--- src/rtl/rsa_job_ctrl.sv ---
// rsa_job_ctrl
// ----------------------------------------------------------------------------
// Batch sequencer in front of the RSA Avalon engine. The host programs a job
// count and writes GO. For each job this block writes 8'h01 to the engine's
// flag slave and then polls the flag until bit0 (busy) reads 0. It reports
// progress, completion and timeout through a small register file.
//
// Optional feature macro: RSA_JOB_CTRL_IRQ_EN
//   defined   : CTRL[2] is IRQ_EN (rw), irq = registered IRQ_EN & (DONE | TMO)
//   undefined : irq tied 0, CTRL[2] reads 0 and ignores writes
//
// Host register map (word address):
//   0 CTRL  [0] GO (w1, self-clear)  [1] ABORT (w1, self-clear)  [2] IRQ_EN
//   1 JOBS  [CNT_W-1:0] jobs per batch (latched at GO)
//   2 STAT  [0] BUSY ro  [1] DONE w1c  [2] TMO w1c  [31:16] done_cnt ro
//   3 TMO   [TMO_W-1:0] per-job timeout in cycles, 0 disables (latched at GO)
//
// Ports:
//   clk, reset          clock, synchronous active-low reset
//   avs_h_*             host Avalon-MM slave, zero-latency reads, no stalls
//   avm_f_*             flag slave master port
//   irq                 level interrupt
//   dbg_state           current FSM state encoding, for observation only
//
// Master handshake: a request (avm_f_read or avm_f_write) is held with stable
// address/data while avm_f_waitrequest is 1. It is accepted in the cycle where
// the request is high and avm_f_waitrequest is 0; read data is valid in that
// same cycle. Read and write are never asserted together.
// ----------------------------------------------------------------------------
module rsa_job_ctrl #(
    parameter int CNT_W    = 16,
    parameter int TMO_W    = 24,
    parameter int POLL_GAP = 16
) (
    input  logic        clk,
    input  logic        reset,
    input  logic [1:0]  avs_h_address,
    input  logic        avs_h_read,
    input  logic        avs_h_write,
    input  logic [31:0] avs_h_writedata,
    output logic [31:0] avs_h_readdata,
    output logic        avs_h_waitrequest,
    output logic        avm_f_address,
    output logic        avm_f_read,
    output logic        avm_f_write,
    output logic [7:0]  avm_f_writedata,
    input  logic [7:0]  avm_f_readdata,
    input  logic        avm_f_waitrequest,
    output logic        irq,
    output logic [2:0]  dbg_state
);

    typedef enum logic [2:0] {
        ST_IDLE = 3'd0,
        ST_KICK = 3'd1,
        ST_GAP  = 3'd2,
        ST_POLL = 3'd3,
        ST_NEXT = 3'd4
    } state_t;

    localparam int GAP_W = (POLL_GAP > 1) ? $clog2(POLL_GAP) : 1;
    localparam logic [GAP_W-1:0] GAP_RELOAD = GAP_W'(POLL_GAP - 1);

    state_t             state, state_n;
    logic [GAP_W-1:0]   gap_cnt, gap_n;
    logic [TMO_W-1:0]   tmo_cnt, tmo_n;
    logic [CNT_W-1:0]   done_cnt, done_cnt_n;
    logic [CNT_W-1:0]   done_inc;
    logic [CNT_W-1:0]   jobs_reg, jobs_lat;
    logic [TMO_W-1:0]   tmo_reg, tmo_lat;
    logic               done_flag, tmo_flag;
    logic               done_set, tmo_set;
    logic               abort_req;
    logic               irq_en_bit;

    logic wr_ctrl, wr_jobs, wr_stat, wr_tmo;
    logic go, abort_now, idle, start, empty_go, abort, tmo_hit;

    assign wr_ctrl   = avs_h_write && (avs_h_address == 2'd0);
    assign wr_jobs   = avs_h_write && (avs_h_address == 2'd1);
    assign wr_stat   = avs_h_write && (avs_h_address == 2'd2);
    assign wr_tmo    = avs_h_write && (avs_h_address == 2'd3);
    assign go        = wr_ctrl && avs_h_writedata[0];
    assign abort_now = wr_ctrl && avs_h_writedata[1];

    assign idle      = (state == ST_IDLE);
    assign start     = go && idle && (jobs_reg != '0);
    assign empty_go  = go && idle && (jobs_reg == '0);
    // An abort written this cycle acts immediately; one written while a
    // transfer is stalled is remembered until the FSM reaches IDLE.
    assign abort     = (abort_req || abort_now) && !idle;
    assign tmo_hit   = (tmo_lat != '0) && (tmo_cnt >= tmo_lat);
    assign done_inc  = done_cnt + 1'b1;

    always_comb begin
        state_n         = state;
        gap_n           = gap_cnt;
        tmo_n           = tmo_cnt;
        done_cnt_n      = done_cnt;
        done_set        = 1'b0;
        tmo_set         = 1'b0;
        avm_f_read      = 1'b0;
        avm_f_write     = 1'b0;
        avm_f_writedata = 8'h00;
        case (state)
            ST_IDLE: begin
                if (start) begin
                    state_n    = ST_KICK;
                    done_cnt_n = '0;
                    tmo_n      = '0;
                end else if (empty_go) begin
                    done_set   = 1'b1;
                    done_cnt_n = '0;
                end
            end
            ST_KICK: begin
                avm_f_write     = 1'b1;
                avm_f_writedata = 8'h01;
                if (!avm_f_waitrequest) begin
                    tmo_n   = '0;
                    gap_n   = GAP_RELOAD;
                    state_n = abort ? ST_IDLE : ST_GAP;
                end
            end
            ST_GAP: begin
                // Counter stops once the limit is reached so it cannot wrap.
                if (!tmo_hit) tmo_n = tmo_cnt + 1'b1;
                if (abort) begin
                    state_n = ST_IDLE;
                end else if (tmo_hit) begin
                    tmo_set = 1'b1;
                    state_n = ST_IDLE;
                end else if (gap_cnt == '0) begin
                    state_n = ST_POLL;
                end else begin
                    gap_n = gap_cnt - 1'b1;
                end
            end
            ST_POLL: begin
                avm_f_read = 1'b1;
                if (!tmo_hit) tmo_n = tmo_cnt + 1'b1;
                // Abort and timeout are only honoured once the read is accepted.
                if (!avm_f_waitrequest) begin
                    if (abort) begin
                        state_n = ST_IDLE;
                    end else if (!avm_f_readdata[0]) begin
                        state_n = ST_NEXT;
                    end else if (tmo_hit) begin
                        tmo_set = 1'b1;
                        state_n = ST_IDLE;
                    end else begin
                        gap_n   = GAP_RELOAD;
                        state_n = ST_GAP;
                    end
                end
            end
            ST_NEXT: begin
                done_cnt_n = done_inc;
                if (abort) begin
                    state_n = ST_IDLE;
                end else if (done_inc == jobs_lat) begin
                    done_set = 1'b1;
                    state_n  = ST_IDLE;
                end else begin
                    state_n = ST_KICK;
                end
            end
            default: state_n = ST_IDLE;
        endcase
    end

    always_ff @(posedge clk) begin
        if (!reset) begin
            state     <= ST_IDLE;
            gap_cnt   <= '0;
            tmo_cnt   <= '0;
            done_cnt  <= '0;
            jobs_reg  <= '0;
            jobs_lat  <= '0;
            tmo_reg   <= '0;
            tmo_lat   <= '0;
            done_flag <= 1'b0;
            tmo_flag  <= 1'b0;
            abort_req <= 1'b0;
        end else begin
            state    <= state_n;
            gap_cnt  <= gap_n;
            tmo_cnt  <= tmo_n;
            done_cnt <= done_cnt_n;
            if (start) begin
                jobs_lat <= jobs_reg;
                tmo_lat  <= tmo_reg;
            end
            if (wr_jobs) jobs_reg <= avs_h_writedata[CNT_W-1:0];
            if (wr_tmo)  tmo_reg  <= avs_h_writedata[TMO_W-1:0];
            // Hardware set beats a same-cycle host clear.
            done_flag <= done_set | (done_flag & ~(wr_stat & avs_h_writedata[1]));
            tmo_flag  <= tmo_set  | (tmo_flag  & ~(wr_stat & avs_h_writedata[2]));
            if (state_n == ST_IDLE) abort_req <= 1'b0;
            else if (abort_now && !idle) abort_req <= 1'b1;
        end
    end

`ifdef RSA_JOB_CTRL_IRQ_EN
    logic irq_en_q, irq_q;
    always_ff @(posedge clk) begin
        if (!reset) begin
            irq_en_q <= 1'b0;
            irq_q    <= 1'b0;
        end else begin
            if (wr_ctrl) irq_en_q <= avs_h_writedata[2];
            irq_q <= irq_en_q & (done_flag | tmo_flag);
        end
    end
    assign irq_en_bit = irq_en_q;
    assign irq        = irq_q;
`else
    assign irq_en_bit = 1'b0;
    assign irq        = 1'b0;
`endif

    always_comb begin
        avs_h_readdata = 32'h0;
        case (avs_h_address)
            2'd0: avs_h_readdata = {29'h0, irq_en_bit, 2'b00};
            2'd1: avs_h_readdata = 32'(jobs_reg);
            2'd2: avs_h_readdata = {16'(done_cnt), 13'h0, tmo_flag, done_flag, !idle};
            2'd3: avs_h_readdata = 32'(tmo_reg);
            default: avs_h_readdata = 32'h0;
        endcase
    end

    assign avs_h_waitrequest = 1'b0;
    assign avm_f_address     = 1'b0;
    assign dbg_state         = state;

    // Reads have no side effects and only bit0 of the flag matters.
    logic unused_ok;
    assign unused_ok = ^{avs_h_read, avs_h_writedata, avm_f_readdata[7:1]};

endmodule

--- config.mk ---
export PLATFORM = asap7
export DESIGN_NAME = rsa_job_ctrl
export DESIGN_NICKNAME = d
export VERILOG_FILES = /design/src/rtl/rsa_job_ctrl.sv
export SDC_FILE = /design/constraint.sdc
export NUM_CORES = 1
export LEC_CHECK = 0
export ABC_AREA = 1
export CORE_MARGIN = 1
export CORE_UTILIZATION = 30
export CORNER = TC
export DETAILED_ROUTE_END_ITERATION = 16
export DONT_BUFFER_PORTS = 1
export GPL_TIMING_DRIVEN = 1
export PLACE_DENSITY_LB_ADDON = 0.05
export SKIP_LAST_GASP = 1
export SLEW_MARGIN = 20
export SYNTH_ARGS = -nofsm -noshare
export SYNTH_HDL_FRONTEND = slang
export SYNTH_SLANG_ARGS = --single-unit
--- constraint.sdc ---
# times in ps, capacitances in fF
create_clock -name clk -period 415 [get_ports clk]
set_clock_uncertainty 20 [all_clocks]
set_input_delay 20.75 -clock clk [delete_from_list [all_inputs] [get_ports clk]]
set_output_delay 20.75 -clock clk [all_outputs]
set_load 3 [all_outputs]
=== Word-level counts from Yosys, hierarchy flattened ===
Index checks and enable logic that the tools add are counted.

* Bits of input ports: 47
* Logic and storage cells: 116
* Flip-flop bits (word level): 130

* Reduce and logical (&&, ||, !) cells: 29
* Order comparisons: 1
* Equality and inequality tests: 19
* Add/subtract/negate cells: 3
* Muxes and demuxes: 44
* Bitwise operators: 9

{| class="wikitable"
|+ Operator list
! operator !! count
|-
| $pmux W32 S4 || 1
|-
| $mux W24 || 3
|-
| $pmux W24 S3 || 1
|-
| $mux W16 || 2
|-
| $mux W4 || 8
|-
| $pmux W16 S2 || 1
|-
| $add A24 B1 Y24 const B || 1
|-
| $ge A24 B24 Y1 || 1
|-
| $mux W3 || 8
|-
| $reduce_bool A24 Y1 || 1
|-
| $ne A2 B2 Y1 const B || 9
|-
| $add A16 B1 Y16 const B || 1
|-
| $eq A16 B16 Y1 || 1
|-
| $logic_not A16 Y1 || 1
|-
| $reduce_bool A16 Y1 || 1
|-
| $pmux W3 S5 || 1
|-
| $mux W1 || 14
|-
| $logic_and A1 B1 Y1 || 12
|-
| $pmux W4 S3 || 1
|-
| $reduce_and A9 Y1 || 1
|-
| $eq A3 B2 Y1 const B || 2
|-
| $logic_not A3 Y1 || 2
|-
| $reduce_bool A3 Y1 || 2
|-
| $and A1 B1 Y1 || 4
|-
| 19 further kinds || 26
|}

=== Logic depth before layout (Yosys ltp) ===
Gate-level depths: netlist of run 1.

* Depth after elaboration: 10
* Gate-level depth with buffers: 16

=== Worst setup path before layout of run 1 ===
OpenSTA, ideal clock, no wires.

* Path type: register to register
* Start: register tmo_cnt[15]
* End: register tmo_cnt[21]
* Arrival: 337.6 ps
* Setup slack: 35.9 ps
* Library setup time: 21.5 ps
* Data required time: 373.5 ps
* Cell stages (with the launch flop): 14
* Cells stage by stage: DFFHQNx1 > INVx3 > NOR2x1 > OR4x1 > NOR2x1 > INVx1 > OAI21x1 > AOI21x1 > AOI21x1 > INVx2 > OAI21x1 > BUFx6f > NAND2x1 > AOI21x1

* Word-level cells in the longest chain between the ends: 4

{| class="wikitable"
|+ RTL lines
! element !! line !! source
|-
| start, declared || 66 || <nowiki>logic [TMO_W-1:0] tmo_cnt, tmo_n;</nowiki>
|-
| start signal, assigned || 188 || <nowiki>tmo_cnt <= tmo_n;</nowiki>
|-
| $ge A24 B24 Y1 || 92 || <nowiki>assign tmo_hit = (tmo_lat != '0) && (tmo_cnt >= tmo_lat);</nowiki>
|-
| $logic_and A1 B1 Y1 || 92 ||
|-
| $ne A2 B2 Y1 (no source line) || -- ||
|-
| $reduce_and A4 Y1 (no source line) || -- ||
|}

Several ways; a longest one is shown, not always the timed one. The select of a mux whose other input is x is not followed.
A chain may end at the register's enable or synchronous reset.

=== Worst setup path in the final report of run 1 ===
* Start: register tmo_cnt[23]
* End: register gap_cnt[2]

* Word-level cells in the longest chain between the ends: 4

{| class="wikitable"
|+ RTL lines
! element !! line !! source
|-
| $ge A24 B24 Y1 * || 92 ||
|-
| $logic_and A1 B1 Y1 * || 92 ||
|-
| $ne A2 B2 Y1 (no source line) || -- ||
|-
| $reduce_and A9 Y1 (no source line) * || -- ||
|-
| end signal, assigned || 187 || <nowiki>gap_cnt <= gap_n;</nowiki>
|-
| end, declared || 65 || <nowiki>logic [GAP_W-1:0] gap_cnt, gap_n;</nowiki>
|}

Every way passes the cells marked *; elsewhere a longest branch is shown, timed or not.

==> metrics.yaml, run 1 <==
status: "complete, no violations"
synth_compound_area_frac: 0.2393
min_path_cells: 7
path_class: "register to register"
pwr-share-seq: 0.400
leakage_nw: 140.0
cp_max_fo: 5
area_delta_synth_final_pct: 18.47
reg2reg_from: "tmo_cnt[23]$_SDFFE_PN0P_"
avgSynthCellArea_um2: 0.1168
synth_comb_area_leader: "simple AND/OR/NAND/NOR gates"
cp.required_ps: 468
period_needed_ps: 398.1
start_util: 0.3018
yosysWarnings: 1
synth_ff_type: "DFFHQNx1"
rsz0062_at_grt: "no"
drt_iter0_drc: 134
clock_path_buffers: 2
core-area_um2: 389.5
ir_drop_v: 0.002266
end_kind: "register"
setup_viol: 0
max-slew-margin-rel: 0.3809
power_switching_uw: 240.3
grt_pass1_vias: 8333
synth_area_um2: 117.6
diodes: 0
vias: 8688
synthAdderAreaFrac: 0.006696
grt_max_degree: 102
p_int_uw: 755.1
comb_power_share: 0.124
crit_path_max_incr_delay_ps: 70
synth.most_common_cell: "INVx1"
crit_path_frequent_cell: "NOR2x1"
cp_slowest_cell: "DFFHQNx2"
fmax_mhz: 2512
cts_inserted_buffers: 17
min_to: "dbg_state[0]$_SDFF_PN0_"
arrival_ps: 451
ys_seq_area_frac: 0.3224
clock_latency_ps: 88
dp_hpwl_mm: 2.124
post-route-util: 0.3575
p_sw_frac: 0.2414
ant_nets: 0
cts-root-buf: "BUFx4"
grt_pass1_wl_mm: 4.534
synth_common_cells: "182 x INVx1, 162 x NAND2x1, 130 x DFFHQNx1"
finalSetupTns_ps: 0
regToRegSetupSlack_ps: 17
synth_xor_area_frac: 0.04241
synthArstFlopShare: 0
yosysTopAreaCell: "DFFHQNx1"
gp_congestion: 0.5449
drc: 0
synth-simple-area-share: 0.2791
drive_gt1_frac: 0.3387
ios: 95
fillers: 2013
htreeDepth: 4
clock-sinks: 130
start_kind: "register"
die-area_um2: 475.1
ys_top_cells_by_area: "DFFHQNx1 32%, NAND2x1 12%, OA211x2 8.0%"
vias_per_cell: 6.532
clk_pin_slew_ps: 16
slew_viol_final: 0
numPortBuffers: 0
register_area_um2: 37.92
r2r_end: "gap_cnt[2]$_SDFFE_PN0P_"
r2r_cells: 15
multiInputGateArea_um2: 66.73
ys_seq_elements: 130
firstDrtPassIters: 4
synth_top_area_frac: 0.3224
timing.final.crit_share: 0.9593
cellPowerDensity_mw_per_mm2: 7148
p_clk_frac: 0.476
hold_path.class: "input pin to register"
path_cells: "NOR2x1 -> NOR2x1 -> NAND3x1 -> NOR2x1 -> NAND3x1 -> NOR2x1 -> NAND2x1 -> AOI21x1 -> BUFx3 -> AOI21x1 -> BUFx3 -> OAI21x1 -> BUFx2 -> AOI21x1 -> BUFx2"
grt-ovfl-total: 0
final_nets: 1218
finalWirelength_mm: 2.971
grt.total_usage: 0.07708
tightest_slew_ps: 198.1
die_w_um: 21.80
syn_inst: 1007
cts_tree: "built"
maxCapViolations: 0
hold_violations: 0
hp-start: "avm_f_waitrequest"
wl_per_cell_um: 2.234
die_h_um: 21.80
row_count: 73
synthDistinctLibCells: 37
==> per-stage QoR <==
stage	worst slack, ps	hold slack [ps]	power (mW)	cells	instance area (µm²)
final	16.90	5.060	0.9955	1330	139.3
after global routing	0.1210	3.682	1.025	1330	139.3
after CTS	3.354	0.9786	1.005	1325	138.8
after detailed placement	26.30	20.73	0.5084	1137	120.9
after global placement	28.49	20.51	0.5086	1137	120.9
after floorplan	35.86	18.64	0.4991	1016	118.0
==> cell families (layout without fill, tap and decap cells) <==
logic type,after synthesis,after routing
compound gates,240,240
other cells,1,10
xor+xnor,31,31
fa+ha+maj,6,6
simple gates,353,353
flops,130,130
buf+inv,246,414
==> cells in the final DEF, fill, tap and decap left out, drive strengths merged <==
cell    synthesis  final
XNOR2           5      5
OAI21          28     28
AOI211          1      1
AND2           29     29
NOR3            7      7
AND3           39     39
MAJ             6      6
AND5            1      1
AOI22           6      6
INV           187    189
OR5             1      1
NAND2         165    165
AOI21          57     57
OA22            1      1
OR4            10     10
AO32            7      7
AO22           32     32
OA21           14     14
XOR2           26     26
NAND3           9      9
OR3            11     11
BUF            59    225
NOR2           70     70
TIELO           1     10
DFFHQN        130    130
OA211          81     81
AO21           13     13
AND4           11     11
==> area by class of cell <==
type,count,area share
repair buffers,195,0.1094
inverters,187,0.05967
clock buffers,30,0.04459
flip-flops and latches,130,0.2723
clock inverters,2,0.001256
well taps,146,0.03057
multi-input cells,630,0.4791
tie cells,10,0.003140
==> worst max-delay path by stage <==
stage	slack [ps]	from	endpoint	cells past startpoint
detailed placement	26	tmo_cnt[23]$_SDFFE_PN0P_	tmo_cnt[4]$_SDFFE_PN0P_	13
CTS	3	done_cnt[1]$_SDFFE_PN0P_	done_flag$_SDFF_PN0_	16
floorplan	36	tmo_cnt[15]$_SDFFE_PN0P_	tmo_cnt[21]$_SDFFE_PN0P_	13
global route	0.1	done_cnt[1]$_SDFFE_PN0P_	done_flag$_SDFF_PN0_	16
finish	17	tmo_cnt[23]$_SDFFE_PN0P_	gap_cnt[2]$_SDFFE_PN0P_	15
global placement	28	tmo_cnt[23]$_SDFFE_PN0P_	tmo_cnt[4]$_SDFFE_PN0P_	13
==> metal layers <==
| metal | vias to the layer above | global-route usage | wire, µm | part of all wire |
|---|---|---|---|---|
| M4 | 68 | 0.01942 | 111 | 0.037 |
| M3 | 227 | 0.1639 | 1523 | 0.51 |
| M2 | 4796 | 0.1688 | 1267 | 0.43 |
| M7 | - | 0 | 0 | 0 |
| M5 | 0 | 0.02069 | 69 | 0.023 |
| M1 | 3597 | - | - | - |
| M6 | 0 | 0 | 0 | 0 |
==> power groups by stage <==
stage	Combinational (mW)	Sequential [mW]	Clock (mW)
floorplan	0.0908	0.408	0
global placement	0.0982	0.410	0
detailed placement	0.0980	0.410	0
CTS	0.125	0.399	0.482
global route	0.131	0.398	0.495
finish	0.123	0.398	0.474
==> worst max-delay path: cells and delay by family (launching register included) <==
family,cells,cell delay (ps)
buf+inv,4,102
compound gates,4,60
flops,1,70
simple gates,7,129
==> repair_timing <==
action | in CTS | in global routing
setup endpoints to repair | 0 | 3
setup buffers | 0 | 5
hold buffers | 156 | 0
endpoints found under the hold margin | 123 | 0
Note: power is estimated with default switching activity, not from simulation.
==> run 2, diff against run 1 <==
CORE_ASPECT_RATIO = 0.5   (was unset)
==> run 2 against run 1 <==
Register-to-register slack got worse by 7 ps. Utilization decreased by 0.45 points. Routed wire length decreased by 2.3%. Setup slack got worse by 7.3 ps. Critical path type unchanged. Largest cell class unchanged.
==> metrics.yaml, run 2 (synthesis results as in run 1) <==
status: "complete, no violations"
hold_path.class: "input pin to register"
drive_gt1_frac: 0.3061  # -0.03256
leakage_nw: 136.0  # -2.8%
path_class: "register to register"
fillers: 1946  # -3.3%
arrival_ps: 456  # +5 ps
maxCapViolations: 0  # unchanged
clk_pin_slew_ps: 12  # -3 ps
vias_per_cell: 6.841  # +4.7%
cellPowerDensity_mw_per_mm2: 7907  # +11%
start_util: 0.3058  # +0.004017
firstDrtPassIters: 4  # unchanged
multiInputGateArea_um2: 66.73  # unchanged
period_needed_ps: 405.4  # +7.280 ps
place_area_um2: 119.4  # -1.3%
ios: 95  # unchanged
die_h_um: 16.00  # -27%
core-area_um2: 384.4  # -1.3%
cp.required_ps: 466  # -2 ps
whs_ps: 4.797  # -0.2624 ps
layout_commonest_cell: "INVx1"
tightest_slew_ps: 206.8  # +8.740 ps
htreeDepth: 4  # unchanged
cp_slowest_cell: "DFFHQNx1"
clock_latency_ps: 79  # -8 ps
diodes: 0  # unchanged
die_w_um: 30.00  # +38%
grt_max_degree: 101  # -0.98%
cts_tree: "built"
max-slew-margin-rel: 0.3536  # -0.02731
ant_nets: 0  # unchanged
end_kind: "register"
die-area_um2: 479.9  # +1.0%
dp_hpwl_mm: 2.042  # -3.8%
crit_buf_inv: 3  # -1
final_nets: 1162  # -4.6%
cts-root-buf: "BUFx8"
cts_inserted_buffers: 17  # unchanged
mostFrequentLayoutCells: "181 x INVx1, 162 x NAND2x1, 128 x DFFHQNx1"
drc: 0  # unchanged
finalWirelength_mm: 2.903  # -2.3%
start_kind: "register"
fmax_mhz: 2467  # -1.8%
path_cells: "NOR2x1 -> NAND2x1 -> NOR2x2 -> NAND2x2 -> BUFx3 -> XOR2x2 -> XOR2x1 -> OAI21x1 -> NOR2x1 -> NAND3x1 -> INVx1 -> NAND2x1 -> AOI21x1 -> BUFx2"
cp_max_fo: 5  # unchanged
path_delay_family: "simple AND/OR/NAND/NOR gates"
timing.final.crit_share: 0.9768  # +0.01754
rsz0062_at_grt: "yes"
register_area_um2: 37.94  # about the same
ir_drop_v: 0.003469  # +53%
grt-ovfl-total: 0  # unchanged
clock_path_buffers: 2  # unchanged
crit_path_max_incr_delay_ps: 68  # -3 ps
slew_viol_final: 0  # unchanged
grt_pass1_wl_mm: 4.435  # -2.2%
stdcell_area_um2: 135.7  # -2.6%
area_delta_synth_final_pct: 15.43
grt_pass1_vias: 7959  # -4.5%
numPortBuffers: 0  # unchanged
row_count: 51  # -30%
hold_violations: 0  # unchanged
vias: 8586  # -1.2%
drt_iter0_drc: 211  # +57%
setup_viol: 0  # unchanged
gp_congestion: 0.5825  # +6.9%
wl_per_cell_um: 2.313  # +3.6%
grt.total_usage: 0.07428  # -0.002797
clock-sinks: 130  # unchanged
==> run 2: path summary, 6_finish.rpt <==
path	end	cells past startpoint	slack (ps)	from
setup reg to reg	done_flag$_SDFF_PN0_	14	10	done_cnt[5]$_SDFFE_PN0P_
setup / recovery	done_flag$_SDFF_PN0_	14	10	done_cnt[5]$_SDFFE_PN0P_
hold / removal	tmo_flag$_SDFF_PN0_	5	5	avs_h_write
hold reg to reg	gap_cnt[0]$_SDFFE_PN0P_	2	57	gap_cnt[0]$_SDFFE_PN0P_
==> run 2: report_power, final <==
| group | switching (mW) | total [mW] | internal, mW |
|---|---|---|---|
| sequential | 0.0102 | 0.401 | 0.390 |
| combinational | 0.0676 | 0.115 | 0.0477 |
| clock | 0.182 | 0.557 | 0.375 |
==> run 2: worst min-delay path: stages <==
cell and delay [ps]:
AND3x1 26, AOI21x1 10, BUFx2 18, OA21x2 22
BUFx2 18
==> run 2: layout make-up <==
type	instances	area share
Timing Repair Buffer	139	0.08015
Sequential cell	130	0.2795
Multi-Input combinational cell	630	0.4917
Clock inverter	5	0.002686
Tie cell	10	0.003223
Clock buffer	26	0.05393
Inverter	187	0.06124
Tap cell	128	0.02750
==> run 2: stage by stage <==
stage               total power, mW  TNS, ps  std cells  setup slack (ps)  utilization
global route                  1.103   -4.547       1255            -4.547       0.3530
global placement             0.5071        0       1109             32.34       0.3106
CTS                           1.082        0       1249             7.520       0.3515
finish                        1.073        0       1255             9.621       0.3530
detailed placement           0.5071        0       1109             31.54       0.3106
floorplan                    0.4991        0       1016             35.86            -
==> run 2: timing repair <==
action / CTS / global route
endpoints found under the setup margin: 0 / 3
hold buffers: 109 / 0
setup buffers: 0 / 6
hold endpoints to repair: 103 / 0
==> run 2: metal layers <==
metal | up-vias | part of all wire | GRT usage | routed length, µm
M4 | 83 | 0.049 | 0.01836 | 141
M5 | 0 | 0.028 | 0.01785 | 81
M1 | 3484 | - | - | -
M6 | 0 | 0 | 0 | 0
M2 | 4723 | 0.46 | 0.1841 | 1339
M3 | 296 | 0.46 | 0.1411 | 1341
M7 | - | 0 | 0 | 0
==> run 3, diff against run 2 <==
clock period = 410 ps   (was 415 ps; I/O delays follow)
==> run 3 against run 2 <==
Utilization grew 0.21 points. Count of clock-buffer cells in the layout unchanged. Via count grew 1.6%.
==> metrics.yaml, run 3 (synthesis results as in run 1) <==
die_h_um: 16.00  # unchanged
ios: 95  # unchanged
post-route-util: 0.3551  # +0.002086
hold_path.class: "input pin to register"
multiInputGateArea_um2: 66.73  # unchanged
start_kind: "register"
leakage_nw: 136.8  # +0.62%
setup_viol: 0  # unchanged
cts_inserted_buffers: 17  # unchanged
drc: 0  # unchanged
status: "complete, no violations"
vias_per_cell: 6.927  # +1.2%
cp.required_ps: 462  # -3 ps
htreeDepth: 4  # unchanged
cts_tree: "built"
drt_iter0_drc: 194  # -8.1%
path_delay_family: "buffers and inverters"
register_area_um2: 37.92  # about the same
clock_path_buffers: 2  # unchanged
path_cells: "INVx3 -> NOR2x1 -> OR4x1 -> NOR2x1 -> INVx1 -> OAI21x1 -> AOI21x1 -> AOI21x1 -> BUFx3 -> AOI21x1 -> BUFx3 -> OAI21x1 -> BUFx2 -> AOI21x1 -> BUFx2"
finalSetupTns_ps: 0  # unchanged
tightest_slew_ps: 197.5  # -9.317 ps
clk_pin_slew_ps: 13  # about the same
numPortBuffers: 0  # unchanged
slew_viol_final: 0  # unchanged
fillers: 1899  # -2.4%
row_count: 51  # unchanged
path_class: "register to register"
arrival_ps: 449  # -7 ps
drive_gt1_frac: 0.3077  # +0.001570
crit_path_frequent_cell: "AOI21x1"
mostFrequentLayoutCells: "181 x INVx1, 162 x NAND2x1, 129 x DFFHQNx1"
grt_pass1_vias: 7939  # -0.25%
stdcell_area_um2: 136.5  # +0.59%
final_nets: 1165  # +0.26%
cp_max_fo: 6  # +1
dp.cells: 1114  # +0.45%
die_w_um: 30.00  # unchanged
hold_violations: 0  # unchanged
start_util: 0.3058  # unchanged
grt_pass1_wl_mm: 4.393  # -0.95%
gp_congestion: 0.5732  # -1.6%
instances_no_fill: 1259  # +0.32%
fmax_mhz: 2522  # +2.2%
ir_drop_v: 0.003867  # +11%
crit_buf_inv: 6  # +3
power_mw: 1.115  # +3.9%
finalWirelength_mm: 2.910  # +0.24%
firstDrtPassIters: 4  # unchanged
core-area_um2: 384.4  # unchanged
layout_commonest_cell: "INVx1"
rsz0062_at_grt: "no"
die-area_um2: 479.9  # unchanged
diodes: 0  # unchanged
place_area_um2: 119.8  # +0.37%
timing.final.crit_share: 0.9671  # -0.009677
max-slew-margin-rel: 0.3827  # +0.02912
grt_max_degree: 102  # +0.99%
grt-ovfl-total: 0  # unchanged
wl_per_cell_um: 2.311  # about the same
ant_nets: 0  # unchanged
cts-root-buf: "BUFx8"
dp_hpwl_mm: 2.043  # about the same
crit_path_max_incr_delay_ps: 74  # +6 ps
end_kind: "register"
clock-sinks: 130  # unchanged
cellPowerDensity_mw_per_mm2: 8167  # +3.3%
clock_latency_ps: 80  # about the same
vias: 8721  # +1.6%
maxCapViolations: 0  # unchanged
area_delta_synth_final_pct: 16.11
grt.total_usage: 0.07372  # -0.0005667
cp_slowest_cell: "DFFHQNx2"
period_needed_ps: 396.5  # -8.852 ps
==> run 3: cell count changes in the layout (fill, tap and decap cells not counted), sizes merged <==
cell	previous run	this run
CKINVDC	0	1
BUF	165	168
==> run 3: what timing repair did <==
action                                 CTS  global route
hold buffers                           111             0
endpoints found under the hold margin  118             0
setup buffers                            0             2
setup endpoints to repair                0             3
==> run 3: cell type report <==
cell class	count	area share
clock buffer	26	0.05522
inverter	187	0.06088
clock inverter	6	0.005554
tap	128	0.02734
timing repair buffer	142	0.08117
sequential	130	0.2778
multi-input combinational	630	0.4888
tie	10	0.003204
==> run 3: worst min-delay path, stage by stage <==
cell	delay [ps]
AND3x1	13
BUFx3	34
OA211x2	44
==> run 3: where the power goes <==
group	switching, mW	leakage [nW]	internal, mW	total (mW)
Combinational	0.0686	95.6	0.0488	0.118
Clock	0.195	12.5	0.397	0.592
Sequential	0.0103	28.7	0.395	0.405
Total	0.274	137	0.841	1.11
==> run 3: final timing paths <==
check	startpoint	end	slack, ps	cells after the start
setup / recovery	tmo_cnt[15]$_SDFFE_PN0P_	gap_cnt[2]$_SDFFE_PN0P_	13	15
hold / removal	avs_h_write	jobs_reg[1]$_SDFFE_PN0P_	4	3
setup reg to reg	tmo_cnt[15]$_SDFFE_PN0P_	gap_cnt[2]$_SDFFE_PN0P_	13	15
hold reg to reg	gap_cnt[0]$_SDFFE_PN0P_	gap_cnt[0]$_SDFFE_PN0P_	57	2
==> run 3: per-stage QoR <==
step                setup WS [ps]  hold WS (ps)
floorplan                   30.86         18.39
global placement            29.38         14.77
detailed placement          29.26         16.68
CTS                         8.193       0.03620
global route                1.236         1.152
finish                      13.47         4.274
==> run 3: layer usage <==
metal / up-vias / global-route usage / wire length, µm
M1: 3491 / - / -
M2: 4805 / 0.1832 / 1351
M3: 337 / 0.1373 / 1320
M4: 88 / 0.02413 / 162
M5: 0 / 0.01473 / 76
M6: 0 / 0 / 0
M7: - / 0 / 0
